<file path="config.mk">
export PLATFORM = asap7
export DESIGN_NAME = load_store_sequencer
export DESIGN_NICKNAME = d
export VERILOG_FILES = /design/src/rtl/load_store_sequencer_pkg.sv /design/src/rtl/lds_lane_align.sv /design/src/rtl/load_store_sequencer.sv
export SDC_FILE = /design/constraint.sdc
export NUM_CORES = 1
export LEC_CHECK = 0
export BUFFER_PORTS_ARGS = -buffer_cell BUFx2_ASAP7_75t_R
export CORE_ASPECT_RATIO = 1.75
export CORE_MARGIN = 1
export CORE_UTILIZATION = 51
export CORNER = BC
export CTS_BUF_LIST = BUFx16f_ASAP7_75t_R
export DETAILED_ROUTE_END_ITERATION = 16
export PLACE_DENSITY = 0.78
export SKIP_LAST_GASP = 1
export SYNTH_ARGS = -nofsm -noshare
export SYNTH_HDL_FRONTEND = slang
export SYNTH_SLANG_ARGS = --single-unit
export TNS_END_PERCENT = 20
</file>
<file path="constraint.sdc">
# times in ps, capacitances in fF
create_clock -name i_clk -period 335 [get_ports i_clk]
set_input_delay 67 -clock i_clk [delete_from_list [all_inputs] [get_ports i_clk]]
set_output_delay 67 -clock i_clk [all_outputs]
set_load 1 [all_outputs]
</file>
<file path="src/rtl/load_store_sequencer_pkg.sv">
// Shared encodings for the load/store sequencer: FSM states, opcode and
// pointer-update modes.
package load_store_sequencer_pkg;

  typedef enum logic [1:0] {
    ST_IDLE   = 2'd0,
    ST_ADDR   = 2'd1,
    ST_ACCESS = 2'd2,
    ST_WRBACK = 2'd3
  } state_t;

  localparam logic OP_LD = 1'b0;
  localparam logic OP_ST = 1'b1;

  // INCF 00 and 11 both mean "no pointer update"
  localparam logic [1:0] INCF_POSTINC = 2'b01;
  localparam logic [1:0] INCF_PREDEC  = 2'b10;

  function automatic logic incf_updates_ptr(input logic [1:0] incf);
    return (incf == INCF_POSTINC) || (incf == INCF_PREDEC);
  endfunction

endpackage

</file>
<file path="src/rtl/lds_lane_align.sv">
// Byte-lane steering between the core and a DATA_WIDTH-wide memory port:
// byte enables, store-byte replication and load-byte zero extension.
module lds_lane_align #(
  parameter int DATA_WIDTH = 16,
  parameter int LANE_BITS  = $clog2(DATA_WIDTH / 8)
) (
  input  logic                      i_byte,
  input  logic [LANE_BITS-1:0]      i_lane,
  input  logic [DATA_WIDTH-1:0]     i_store_data,
  input  logic [DATA_WIDTH-1:0]     i_mem_din,
  output logic [DATA_WIDTH/8-1:0]   o_be,
  output logic [DATA_WIDTH-1:0]     o_mem_dout,
  output logic [DATA_WIDTH-1:0]     o_load_data
);

  localparam int NB = DATA_WIDTH / 8;

  logic [7:0] w_lane_byte;

  assign w_lane_byte = i_mem_din[{i_lane, 3'b000} +: 8];

  always_comb begin
    o_be = '1;
    if (i_byte) begin
      o_be         = '0;
      o_be[i_lane] = 1'b1;
    end
  end

  // A byte store puts the byte on every lane; the enables pick the real one
  assign o_mem_dout  = i_byte ? {NB{i_store_data[7:0]}} : i_store_data;
  assign o_load_data = i_byte ? {{(DATA_WIDTH-8){1'b0}}, w_lane_byte} : i_mem_din;

endmodule

</file>
<file path="src/rtl/load_store_sequencer.sv">
// Single-outstanding load/store sequencer: computes the effective address,
// runs one memory access with timeout, then writes back data and pointer.
module load_store_sequencer
  import load_store_sequencer_pkg::*;
#(
  parameter int DATA_WIDTH = 16,
  parameter int ADDR_WIDTH = 16,
  parameter int MAX_WAIT   = 7
) (
  input  logic                    i_clk,
  input  logic                    i_reset,
  input  logic                    i_start,
  input  logic                    i_op,
  input  logic [1:0]              i_incf,
  input  logic                    i_byte,
  input  logic [ADDR_WIDTH-1:0]   i_base,
  input  logic [5:0]              i_offset,
  input  logic                    i_off_sub,
  input  logic [DATA_WIDTH-1:0]   i_store_data,
  input  logic                    i_mem_rdy,
  input  logic [DATA_WIDTH-1:0]   i_mem_din,
  output logic [ADDR_WIDTH-1:0]   o_mem_addr,
  output logic [DATA_WIDTH-1:0]   o_mem_dout,
  output logic                    o_mem_rd,
  output logic                    o_mem_wr,
  output logic [DATA_WIDTH/8-1:0] o_mem_be,
  output logic [DATA_WIDTH-1:0]   o_load_data,
  output logic                    o_load_wen,
  output logic [ADDR_WIDTH-1:0]   o_ptr_data,
  output logic                    o_ptr_wen,
  output logic                    o_busy,
  output logic                    o_done,
  output logic                    o_timeout
);

  localparam int NB        = DATA_WIDTH / 8;
  localparam int LANE_BITS = $clog2(NB);
  localparam logic [ADDR_WIDTH-1:0] WORD_MASK = ~ADDR_WIDTH'(NB - 1);
  localparam logic [7:0] WAIT_LAST = 8'(MAX_WAIT - 1);

  state_t r_state, w_next;
  logic [7:0] r_wait;
  logic       r_timeout;
  logic       w_abort;

  logic                  r_op, r_byte, r_sub;
  logic [1:0]            r_incf;
  logic [ADDR_WIDTH-1:0] r_base, r_ea, r_ptr;
  logic [5:0]            r_offset;
  logic [DATA_WIDTH-1:0] r_store, r_load;

  logic [ADDR_WIDTH-1:0]   w_step, w_off, w_ea, w_mem_addr;
  logic [NB-1:0]           w_be;
  logic [DATA_WIDTH-1:0]   w_dout, w_lane_load;

  assign w_step = r_byte ? ADDR_WIDTH'(1) : ADDR_WIDTH'(NB);
  assign w_off  = ADDR_WIDTH'(r_offset);

  always_comb begin
    case (r_incf)
      INCF_POSTINC: w_ea = r_base;
      INCF_PREDEC:  w_ea = r_base - w_step;
      default:      w_ea = r_sub ? (r_base - w_off) : (r_base + w_off);
    endcase
  end

  assign w_mem_addr = r_byte ? r_ea : (r_ea & WORD_MASK);

  lds_lane_align #(
    .DATA_WIDTH (DATA_WIDTH),
    .LANE_BITS  (LANE_BITS)
  ) u_lane (
    .i_byte       (r_byte),
    .i_lane       (r_ea[LANE_BITS-1:0]),
    .i_store_data (r_store),
    .i_mem_din    (i_mem_din),
    .o_be         (w_be),
    .o_mem_dout   (w_dout),
    .o_load_data  (w_lane_load)
  );

  always_comb begin
    w_next     = r_state;
    w_abort    = 1'b0;
    o_mem_rd   = 1'b0;
    o_mem_wr   = 1'b0;
    o_busy     = (r_state != ST_IDLE);
    o_done     = 1'b0;
    o_timeout  = 1'b0;
    o_load_wen = 1'b0;
    o_ptr_wen  = 1'b0;
    unique case (r_state)
      ST_IDLE: begin
        if (i_start) w_next = ST_ADDR;
      end
      ST_ADDR: begin
        w_next = ST_ACCESS;
      end
      ST_ACCESS: begin
        o_mem_rd = (r_op == OP_LD);
        o_mem_wr = (r_op == OP_ST);
        if (i_mem_rdy) begin
          w_next = ST_WRBACK;
        end else if (r_wait == WAIT_LAST) begin
          w_next  = ST_WRBACK;
          w_abort = 1'b1;
        end
      end
      ST_WRBACK: begin
        o_done     = 1'b1;
        o_timeout  = r_timeout;
        o_load_wen = !r_timeout && (r_op == OP_LD);
        o_ptr_wen  = !r_timeout && incf_updates_ptr(r_incf);
        w_next     = ST_IDLE;
      end
      default: w_next = ST_IDLE;
    endcase
  end

  // Data outputs are gated by state so reset clears them without resetting data regs
  assign o_mem_addr  = (r_state == ST_ACCESS) ? w_mem_addr : '0;
  assign o_mem_be    = (r_state == ST_ACCESS) ? w_be       : '0;
  assign o_mem_dout  = (r_state == ST_ACCESS) ? w_dout     : '0;
  assign o_load_data = o_load_wen ? r_load : '0;
  assign o_ptr_data  = o_ptr_wen  ? r_ptr  : '0;

  always_ff @(posedge i_clk or posedge i_reset) begin
    if (i_reset) begin
      r_state   <= ST_IDLE;
      r_wait    <= '0;
      r_timeout <= 1'b0;
    end else begin
      r_state <= w_next;
      if (r_state == ST_ADDR) begin
        r_wait    <= '0;
        r_timeout <= 1'b0;
      end else if (r_state == ST_ACCESS && !i_mem_rdy) begin
        r_wait <= r_wait + 8'd1;
        if (w_abort) r_timeout <= 1'b1;
      end
    end
  end

  always_ff @(posedge i_clk) begin
    if (r_state == ST_IDLE && i_start) begin
      r_op     <= i_op;
      r_incf   <= i_incf;
      r_byte   <= i_byte;
      r_base   <= i_base;
      r_offset <= i_offset;
      r_sub    <= i_off_sub;
      r_store  <= i_store_data;
    end
    if (r_state == ST_ADDR) begin
      r_ea  <= w_ea;
      r_ptr <= (r_incf == INCF_POSTINC) ? (r_base + w_step) : w_ea;
    end
    if (r_state == ST_ACCESS && i_mem_rdy) begin
      r_load <= w_lane_load;
    end
  end

endmodule

</file>
==> results.py, run 1 <==
metrics = {
    "timing": {
        "finClkSkew_ps": 4.248,
        "worst_slack_ps": -7.201,
        "layout_min_cycle_time_ps": 342.2,
        "fin_setup_tns_ps": -28.82,
        "setup_violations": 8,
        "finalCritPeriodShare_pct": 102.1,
        "finalMaxSlewViolations": 0,
        "worst_slew_pin_slew_ps": 138.6,
        "relSlewSlack_pct": 56.68,
        "hold_viol_final": 0,
        "clock.fmax_mhz": 2922,
        "timing.hold.ws_ps": 37.16,
        "rsz0062_at_grt": "yes",
    },
    "global_route": {
        "grt_max_degree": 53,
        "grt_first_pass_wirelength_mm": 3.036,
        "grt_pass1_vias": 6529,
        "grt.total_usage_pct": 9.591,
        "gr-total-overflow": 0,
    },
    "job": {
        "cap_violations": 0,
    },
    "detailed_routing": {
        "detail-route-antenna-nets": 0,
        "via_per_inst": 6.635,
        "drt_wl_total_mm": 1.883,
        "wl_m2_um": 642,
        "drc": 0,
        "vias": 6781,
        "drtIter0Drc": 119,
        "wl_m4_um": 134,
        "wl_per_cell_um": 1.842,
        "route.m3.wl_um": 997,
        "dr.pass1.iters": 4,
    },
    "critical_path": {
        "worstPathRequired_ps": 364,
        "rr_worst_depth": 16,
        "cp-start-kind": "flip-flop",
        "reg2reg_slack_ps": -7,
        "worstSetupPathType": "reg -> reg",
        "endpoint_kind": "flip-flop",
        "endpoint": "r_ea[11]$_DFFE_PP_",
        "cp-startpoint": "r_incf[1]$_DFFE_PP_",
        "crit_arrival_ps": 371,
        "path_max_fanout": 4,
        "timing.rr.start": "r_incf[1]$_DFFE_PP_",
        "r2r_end": "r_ea[11]$_DFFE_PP_",
    },
    "finish": {
        "syn2layout_area_growth_pct": 18.38,
        "drive_above_1_share_pct": 37.11,
        "n_antenna_cell": 0,
        "n_fill_cell": 1019,
        "ff_latch_area_um2": 30.72,
        "nets": 952,
        "multiInputGateArea_um2": 54.40,
        "instances_no_fill": 1022,
        "final_util_pct": 61.46,
        "final_area_um2": 109.5,
    },
    "synthesis": {
        "post-synth-top-count-cell": "NOR2x1",
        "async_reset_ff_share_pct": 10.78,
        "ys_ff_latch": 102,
        "netlist_top_cells_count": "106 x NOR2x1, 91 x DFFHQNx1, 90 x AO21x1",
        "synth.avg_cell_area_um2": 0.1237,
        "synth_area_um2": 92.51,
        "synth_top_area_share_pct": 28.68,
        "ys_warn_count": 1,
        "yosysSeqAreaShare_pct": 33.19,
        "netlist_instances": 748,
        "synth.largest_area_cell": "DFFHQNx1",
        "synth_cell_types": 45,
        "synthFlopType": "DFFHQNx1",
        "synth_area_leaders": "DFFHQNx1 29%, NOR2x1 10%, AO21x1 8.5%, XNOR2x2 4.9%, NAND2x1 4.5%",
    },
    "pwr": {
        "power.leakage_nw": 66.30,
        "power_density_nw_per_um2": 37970,
        "irDropWorstVdd_v": 0.009911,
    },
    "status": {
        "violations": "negative setup slack",
        "status": "finished, violations left",
    },
    "clocking": {
        "cts_max_path_buffers": 2,
        "cts_sinks": 102,
        "htree_levels": 3,
        "cts_root_buf": "BUFx16f",
        "numCtsBuffers": 9,
        "cts_hold_buf": 0,
        "clock_latency_ps": 40,
        "cts_tree": "done",
        "path_clk_slew_ps": 10,
    },
    "die": {
        "row_count": 65,
        "die_w_um": 12.18,
        "core_area_um2": 178.2,
        "start_util_pct": 51.92,
        "io_pins": 136,
        "dieArea_um2": 241.4,
        "fp.dieH_um": 19.82,
    },
    "place": {
        "placed_cell_area_um2": 105.5,
        "port_buffers": 135,
        "gp_congestion": 0.5554,
        "dp.cells": 1002,
        "dpl.hpwl_mm": 1.484,
    },
    "hold_path": {
        "hp-class": "reg -> reg",
        "holdPathStages": 1,
    },
}
-- how the worst min path moves through the flow --
stage	start	to
floorplan	r_ptr[14]$_DFFE_PP_	r_ptr[14]$_DFFE_PP_
global placement	r_ptr[14]$_DFFE_PP_	r_ptr[14]$_DFFE_PP_
detailed placement	r_ea[14]$_DFFE_PP_	r_ea[14]$_DFFE_PP_
CTS	r_ea[14]$_DFFE_PP_	r_ea[14]$_DFFE_PP_
global route	i_store_data[13]	r_store[13]$_DFFE_PP_
finish	r_ptr[14]$_DFFE_PP_	r_ptr[14]$_DFFE_PP_
-- layout make-up --
type,count,share of cell area [%]
Tie cell,11,0.4394
Inverter,65,2.689
Clock buffer,9,2.636
Sequential cell,102,28.05
Multi-Input combinational cell,522,49.67
Clock inverter,7,0.7323
Tap cell,130,3.462
Timing Repair Buffer,176,12.32
-- worst max-delay path, stage by stage (launching register included) --
cell	delay [ps]
DFFHQNx1	46
INVx5	10
NAND2x2	8
AO21x1	15
AO21x1	19
FAx1	20
INVx1	16
FAx1	22
INVx1	14
NAND2x1	11
AO31x2	21
AND4x2	31
NOR3x1	10
OR4x1	32
AO21x1	18
XOR2x2	24
AO21x1	13
-- logic make-up (layout without fill, tap and decap cells) --
family | Yosys count | after routing | synth area share, %
compound gates | 200 | 200 | 23.91
xor+xnor | 36 | 36 | 6.257
fa+ha+maj | 3 | 3 | 0.5831
buf+inv | 123 | 257 | 8.038
flops | 102 | 102 | 33.19
other cells | 1 | 11 | 0.04728
simple gates | 283 | 283 | 27.97
-- cell usage in the layout (no fill, tap or decap), drive strengths merged --
cell / Yosys / final
OR5: 3 / 3
AOI21: 17 / 17
OA21: 27 / 27
AND3: 44 / 44
OR2: 5 / 5
OA31: 6 / 6
OA211: 25 / 25
INV: 65 / 71
NAND3: 1 / 1
XOR2: 7 / 7
AND5: 4 / 4
NOR3: 2 / 2
DFFHQN: 91 / 91
DFFASRHQN: 11 / 11
NAND2: 48 / 48
AO31: 6 / 6
XNOR2: 29 / 29
TIEHI: 1 / 11
AO21: 90 / 90
OAI21: 10 / 10
NOR2: 106 / 106
AND4: 11 / 11
OR3: 29 / 29
AND2: 19 / 19
AOI211: 2 / 2
MAJ: 1 / 1
OA22: 1 / 1
AO22: 4 / 4
FA: 2 / 2
AO32: 2 / 2
AO221: 2 / 2
OR4: 11 / 11
CKINVDC: 0 / 1
BUF: 58 / 185
AOI22: 8 / 8
-- per-layer routing --
layer  track usage [%]  share of wire, %  up-vias
M1                   -                 -     2787
M2               19.05                34     3560
M3               21.22                53      339
M4               2.179               7.1       95
M5               3.981               5.8        0
M6                   0                 0        0
M7                   0                 0        -
-- registers in the layout, indices dropped and copies added, names as in the netlist --
register and flops:
r_base 16, r_ea 16, r_load 16, r_ptr 16, r_store 16, r_wait 8
r_offset 6, r_incf 2, r_state 2, r_byte 1, r_op 1, r_sub 1
r_timeout 1
-- timing repair --
| action | 4_1_cts | 5_1_grt |
|---|---|---|
| resized for setup | 0 | 1 |
| pin swaps | 6 | 4 |
| endpoints found under the hold margin | 0 | 0 |
| setup endpoints to repair | 12 | 12 |
| setup buffers | 2 | 2 |
-- power breakdown --
group          leakage [nW]  switching, mW  internal, mW
clock network          3.36          0.196         0.256
logic                  47.9           1.18          1.39
registers              15.1          0.270         0.862
total                  66.3           1.65          2.51
-- metrics by stage --
step	total power [mW]	setup WS, ps
2_1_floorplan	3.345	-32.08
3_3_place_gp	3.663	-13.50
3_5_place_dp	3.687	-16.45
4_1_cts	4.149	-12.59
5_1_grt	4.299	-18.63
6_report	4.158	-7.201
No activity file was read; power rests on OpenSTA's default activity.
==> run 2: changes to the inputs <==
--- a/config.mk
+++ b/config.mk
@@ -6,13 +6,15 @@
 export NUM_CORES = 1
 export LEC_CHECK = 0
 export BUFFER_PORTS_ARGS = -buffer_cell BUFx2_ASAP7_75t_R
+export CELL_PAD_IN_SITES_DETAIL_PLACEMENT = 0
+export CELL_PAD_IN_SITES_GLOBAL_PLACEMENT = 1
 export CORE_ASPECT_RATIO = 1.75
 export CORE_MARGIN = 1
-export CORE_UTILIZATION = 51
+export CORE_UTILIZATION = 40
 export CORNER = BC
 export CTS_BUF_LIST = BUFx16f_ASAP7_75t_R
 export DETAILED_ROUTE_END_ITERATION = 16
-export PLACE_DENSITY = 0.78
+export PLACE_DENSITY_LB_ADDON = 0.1
 export SKIP_LAST_GASP = 1
 export SYNTH_ARGS = -nofsm -noshare
 export SYNTH_HDL_FRONTEND = slang
==> results.py, run 2 (synthesis gave the netlist of run 1 again) <==
metrics = {
    "clocking": {
        "clock_latency_ps": 41,
        "cts_max_path_buffers": 2,
        "numCtsBuffers": 9,
        "cts_tree": "done",
        "cts_hold_buf": 0,
        "path_clk_slew_ps": 11,
        "cts_root_buf": "BUFx16f",
        "htree_levels": 3,
        "cts_sinks": 102,
    },
    "critical_path": {
        "crit_top_cell": "AO21x1",
        "crit_chain": "INVx5, NAND2x2, AO21x1, AO21x1, FAx1, INVx1, FAx1, INVx1, NAND2x1, AO31x2, AND4x2, NOR3x1, OR4x1, AO21x1, XOR2x2, AO21x1",
        "timing.rr.start": "r_incf[1]$_DFFE_PP_",
        "endpoint_kind": "flip-flop",
        "worstSetupPathType": "reg -> reg",
        "worstPathRequired_ps": 364,
        "cp-start-kind": "flip-flop",
        "reg2reg_slack_ps": -7,
        "cpPeakStageDelay_ps": 46,
        "r2r_end": "r_ea[11]$_DFFE_PP_",
        "crit_arrival_ps": 371,
        "rr_worst_depth": 16,
        "path_max_fanout": 4,
        "slowest_stage": "DFFHQNx1",
    },
    "detailed_routing": {
        "drtIter0Drc": 154,
        "dr.pass1.iters": 3,
        "drt_wl_total_mm": 2.098,
        "wl_m4_um": 159,
        "via_per_inst": 6.523,
        "vias": 6758,
        "wl_m2_um": 769,
        "drc": 0,
        "route.m3.wl_mm": 1.107,
        "wl_per_cell_um": 2.025,
        "detail-route-antenna-nets": 0,
    },
    "timing": {
        "hold_viol_final": 0,
        "rsz0062_at_grt": "yes",
        "setup_violations": 7,
        "fin_setup_tns_ps": -24.39,
        "finalMaxSlewViolations": 0,
        "clock.fmax_mhz": 2928,
        "worst_slew_pin_slew_ps": 119.9,
        "finClkSkew_ps": 5.070,
        "finalCritPeriodShare_pct": 102.0,
        "relSlewSlack_pct": 62.54,
        "layout_min_cycle_time_ps": 341.6,
        "worst_slack_ps": -6.580,
    },
    "hold_path": {
        "hp-class": "reg -> reg",
        "holdPathStages": 1,
        "hold_start": "r_ptr[14]$_DFFE_PP_",
        "min_to": "r_ptr[14]$_DFFE_PP_",
    },
    "global_route": {
        "gr-total-overflow": 0,
        "grt_pass1_vias": 6474,
        "grt.total_usage_pct": 8.614,
        "grt_max_degree": 32,
        "grt_first_pass_wirelength_mm": 3.259,
    },
    "finish": {
        "n_antenna_cell": 0,
        "final_common_cell": "BUFx2",
        "syn2layout_area_growth_pct": 18.23,
        "drive_above_1_share_pct": 36.94,
        "n_fill_cell": 1265,
        "ff_latch_area_um2": 30.72,
        "nets": 949,
        "multiInputGateArea_um2": 54.41,
        "instances_no_fill": 1036,
        "layout_common_cells": "135 x BUFx2, 106 x NOR2x1, 90 x AO21x1, 90 x DFFHQNx1, 62 x INVx1",
        "final_area_um2": 109.4,
    },
    "job": {
        "cap_violations": 0,
    },
    "place": {
        "dp.cells": 1018,
        "gp_congestion": 0.5606,
        "placed_cell_area_um2": 105.8,
        "dpl.hpwl_mm": 1.684,
        "port_buffers": 135,
    },
    "die": {
        "core_area_um2": 228.7,
        "io_pins": 136,
        "die_w_um": 13.50,
        "row_count": 74,
        "fp.dieH_um": 22.12,
        "dieArea_um2": 298.5,
        "start_util_pct": 40.44,
    },
    "pwr": {
        "fin_total_pwr_mw": 4.127,
        "irDropWorstVdd_v": 0.007292,
        "power.leakage_nw": 65.97,
        "power_density_nw_per_um2": 37730,
    },
    "status": {
        "status": "finished, violations left",
        "violations": "negative setup slack",
    },
}
-- run 2: changes by cell type in the layout (fill, tap and decap cells not counted), sizes merged --
cell	previous run	this run
CKINVDC	1	0
BUF	185	182
-- run 2: repair_timing --
action                                  in CTS  in global routing
endpoints found under the setup margin       9                 12
pin swaps                                    6                  4
setup buffers                                1                  2
resized for setup                            0                  2
-- run 2: worst max-delay path by stage --
stage / startpoint / to / slack (ps) / depth (start not counted)
final: r_incf[1]$_DFFE_PP_ / r_ea[11]$_DFFE_PP_ / -7 / 16
after CTS: r_incf[1]$_DFFE_PP_ / r_ea[11]$_DFFE_PP_ / -14 / 16
after global placement: r_incf[1]$_DFFE_PP_ / r_ea[11]$_DFFE_PP_ / -15 / 16
after floorplan: r_incf[1]$_DFFE_PP_ / r_ea[11]$_DFFE_PP_ / -32 / 18
after global routing: r_incf[1]$_DFFE_PP_ / r_ea[11]$_DFFE_PP_ / -18 / 16
after detailed placement: r_incf[1]$_DFFE_PP_ / r_ea[11]$_DFFE_PP_ / -15 / 16
-- run 2: power by group --
| group | switching, mW | total [mW] | internal (mW) |
|---|---|---|---|
| clock network | 0.182 | 0.433 | 0.251 |
| registers | 0.277 | 1.14 | 0.863 |
| logic | 1.18 | 2.55 | 1.38 |
| total | 1.64 | 4.13 | 2.49 |
-- run 2: metal layers --
metal | up-vias | GRT usage (%) | share of wire, %
M1 | 2779 | - | -
M2 | 3623 | 17.57 | 37
M3 | 301 | 19.10 | 53
M4 | 55 | 2.686 | 7.6
M5 | 0 | 2.324 | 3.0
M6 | 0 | 0 | 0
M7 | - | 0 | 0
-- run 2: layout make-up --
class	count	share of cell area (%)
clock inverter	6	0.3599
sequential	102	28.09
timing repair buffer	173	12.09
multi-input combinational	522	49.75
inverter	65	2.693
clock buffer	9	2.639
tap	148	3.946
tie	11	0.4399
-- run 2: stage by stage --
| stage | hold WS (ps) | util, % | setup slack [ps] |
|---|---|---|---|
| after global routing | 36.27 | 47.82 | -17.95 |
| after global placement | 36.73 | 46.26 | -14.71 |
| final | 37.37 | 47.82 | -6.580 |
| after floorplan | 35.55 | - | -32.08 |
| after detailed placement | 37.06 | 46.26 | -15.10 |
| after CTS | 36.39 | 47.73 | -14.34 |
-- run 2: worst max-delay path: cells and delay by family, from the launching register on --
kind	cells	cell delay (ps)
buffers and inverters	3	40
DFF	1	46
xor gates and xnor gates	1	24
adders and majority gates	2	42
and+or+nand+nor	5	92
AOI/OAI and AO/OA	5	86
==> run 3: changes to the inputs <==
--- a/config.mk
+++ b/config.mk
@@ -5,6 +5,7 @@
 export SDC_FILE = /design/constraint.sdc
 export NUM_CORES = 1
 export LEC_CHECK = 0
+export ABC_AREA = 1
 export BUFFER_PORTS_ARGS = -buffer_cell BUFx2_ASAP7_75t_R
 export CELL_PAD_IN_SITES_DETAIL_PLACEMENT = 0
 export CELL_PAD_IN_SITES_GLOBAL_PLACEMENT = 1
@@ -15,6 +16,7 @@
 export CTS_BUF_LIST = BUFx16f_ASAP7_75t_R
 export DETAILED_ROUTE_END_ITERATION = 16
 export PLACE_DENSITY_LB_ADDON = 0.1
+export SETUP_SLACK_MARGIN = 30.0
 export SKIP_LAST_GASP = 1
 export SYNTH_ARGS = -nofsm -noshare
 export SYNTH_HDL_FRONTEND = slang
==> results.py, run 3 <==
metrics = {
    "finish": {
        "ff_latch_area_um2": 30.71,
        "multiInputGateArea_um2": 56.07,
        "syn2layout_area_growth_pct": 17.95,
        "n_antenna_cell": 0,
        "n_fill_cell": 1308,
        "layout_common_cells": "135 x BUFx2, 122 x INVx1, 91 x DFFHQNx1",
        "final_common_cell": "BUFx2",
        "instances_no_fill": 1107,
        "final_area_um2": 113.7,
        "nets": 1018,
        "drive_above_1_share_pct": 36.47,
    },
    "detailed_routing": {
        "detail-route-antenna-nets": 0,
        "drtIter0Drc": 111,
        "vias": 7263,
        "drc": 0,
        "wl_per_cell_um": 2.116,
        "via_per_inst": 6.561,
        "drt_wl_total_mm": 2.342,
        "dr.pass1.iters": 3,
    },
    "die": {
        "start_util_pct": 40.83,
        "fp.dieH_um": 22.54,
        "core_area_um2": 236.2,
        "io_pins": 136,
        "dieArea_um2": 309.6,
        "die_w_um": 13.74,
        "row_count": 75,
    },
    "critical_path": {
        "reg2reg_slack_ps": 35,
        "worstSetupPathType": "reg -> reg",
        "crit_arrival_ps": 327,
        "critical_path_depth": 14,
        "timing.rr.start": "r_offset[3]$_DFFE_PP_",
        "cp_num_buf_inv": 3,
        "slowest_stage": "DFFHQNx1",
        "r2r_end": "r_ptr[10]$_DFFE_PP_",
        "path_delay_family": "compound AO/OA/AOI/OAI gates",
        "path_max_fanout": 23,
        "rr_worst_depth": 14,
        "endpoint_kind": "flip-flop",
        "crit_top_cell": "AOI21x1",
        "cp-start-kind": "flip-flop",
        "crit_chain": "NAND2x2, INVx4, NAND2x2, NOR2x2, AOI21x1, BUFx6f, XOR2x2, NAND2x1, INVx1, AO21x1, AOI21x1, AOI21x1, OAI21x1, AOI21x1",
        "cpPeakStageDelay_ps": 53,
        "worstPathRequired_ps": 362,
    },
    "global_route": {
        "gr-total-overflow": 0,
        "grt_max_degree": 59,
        "grt_first_pass_wirelength_mm": 3.653,
        "grt_pass1_vias": 7105,
        "grt.total_usage_pct": 9.313,
    },
    "hold_path": {
        "hold_start": "r_ea[4]$_DFFE_PP_",
        "hp-class": "reg -> reg",
        "min_to": "r_ea[4]$_DFFE_PP_",
        "holdPathStages": 1,
    },
    "timing": {
        "fin_setup_tns_ps": 0,
        "worst_slack_ps": 35.12,
        "worst_slew_pin_slew_ps": 113.1,
        "rsz0062_at_grt": "yes",
        "finalMaxSlewViolations": 0,
        "hold_viol_final": 0,
        "finClkSkew_ps": 4.609,
        "finalCritPeriodShare_pct": 89.52,
        "setup_violations": 0,
        "layout_min_cycle_time_ps": 299.9,
        "relSlewSlack_pct": 64.66,
        "clock.fmax_mhz": 3335,
    },
    "synthesis": {
        "synthAdderAreaFrac_pct": 0.5594,
        "synth_top_area_share_pct": 27.52,
        "synth_cell_types": 37,
        "synth.largest_area_cell": "DFFHQNx1",
        "synth_comb_area_leader": "compound AO/OA/AOI/OAI gates",
        "netlist_instances": 821,
        "synth-simple-area-share_pct": 25.39,
        "ys_ff_latch": 102,
        "synth_compound_area_share_pct": 27.43,
        "post-synth-top-count-cell": "INVx1",
        "synthFlopType": "DFFHQNx1",
        "synth_area_um2": 96.43,
        "yosysSeqAreaShare_pct": 31.84,
        "async_reset_ff_share_pct": 10.78,
        "netlist_top_cells_count": "125 x INVx1, 91 x DFFHQNx1, 79 x AND3x1, 79 x AO21x1, 55 x OA21x2",
        "ys_warn_count": 1,
        "synthXorXnorAreaFrac_pct": 4.657,
        "synth_area_leaders": "DFFHQNx1 28%, AND3x1 7.2%, AO21x1 7.2%, AOI21x1 6.2%, OA21x2 5.8%",
        "synth.avg_cell_area_um2": 0.1175,
    },
    "place": {
        "dp.cells": 1081,
        "pre_cts_slack_ps": 12.25,
        "placed_cell_area_um2": 108.7,
        "dpl.hpwl_mm": 1.839,
        "gp_congestion": 0.5657,
        "port_buffers": 135,
    },
    "clocking": {
        "cts_hold_buf": 0,
        "cts_max_path_buffers": 2,
        "path_clk_slew_ps": 12,
        "cts_sinks": 102,
        "numCtsBuffers": 9,
        "cts_root_buf": "BUFx16f",
        "cts_tree": "done",
        "htree_levels": 3,
        "clock_latency_ps": 41,
    },
    "status": {
        "status": "finished clean",
    },
    "job": {
        "cap_violations": 0,
    },
}
==> run 3: changes by cell type in the layout (fill, tap and decap cells not counted), moves of 19 or more <==
cell / delta
AND2x2: +24
AND3x1: +38
AOI21x1: +34
INVx1: +60
NOR2x1: -60
OA21x2: +28
OAI21x1: +19
OR3x1: -27
XNOR2x2: -26
XOR2x2: +19
==> run 3: layer usage <==
layer	GRT usage, %	up-vias	wire length, um
M1	-	2921	-
M2	18.10	3961	838
M3	21.87	310	1306
M4	1.795	71	121
M5	2.926	0	76
M6	0	0	0
M7	0	-	0
==> run 3: cell type report <==
class	count	area share, %
multi-input cells	537	49.30
flip-flops and latches	102	27.00
repair buffers	160	10.78
inverters	132	5.294
well taps	150	3.846
clock buffers	10	2.820
clock inverters	5	0.5384
tie cells	11	0.4230
==> run 3: worst max path at each step <==
stage / start / to / slack [ps]
floorplan: r_incf[1]$_DFFE_PP_ / r_ea[11]$_DFFE_PP_ / 34
detailed placement: r_incf[1]$_DFFE_PP_ / r_ea[11]$_DFFE_PP_ / 12
global placement: r_incf[1]$_DFFE_PP_ / r_ea[11]$_DFFE_PP_ / 16
finish: r_offset[3]$_DFFE_PP_ / r_ptr[10]$_DFFE_PP_ / 35
CTS: r_state[0]$_DFFE_PP0P_ / o_load_data[12] / 28
global route: r_offset[3]$_DFFE_PP_ / r_ea[10]$_DFFE_PP_ / 24
==> run 3: what timing repair did <==
item	4_1_cts	5_1_grt
pin swaps	5	4
cloned	0	0
resized for setup	2	5
endpoints found under the setup margin	39	34
setup buffers	8	3
==> run 3: through the flow <==
| stage | utilization, % | hold slack [ps] |
|---|---|---|
| 2_1_floorplan | - | 35.36 |
| 3_3_place_gp | 46.00 | 36.40 |
| 3_5_place_dp | 46.00 | 36.15 |
| 4_1_cts | 47.98 | 36.75 |
| 5_1_grt | 48.15 | 37.69 |
| 6_report | 48.15 | 36.84 |
==> run 3: cells by family after synthesis <==
kind of cell	after synthesis
AND/OR/NAND/NOR	258
AO/OA/AOI/OAI	248
buffers and inverters	181
flip-flops	102
XOR/XNOR	28
adder cells (fa/ha/maj)	3
other	1
Power of run 3 is not shown: default switching activity piles up to over one toggle a cycle in this logic, so the estimate is an artifact.
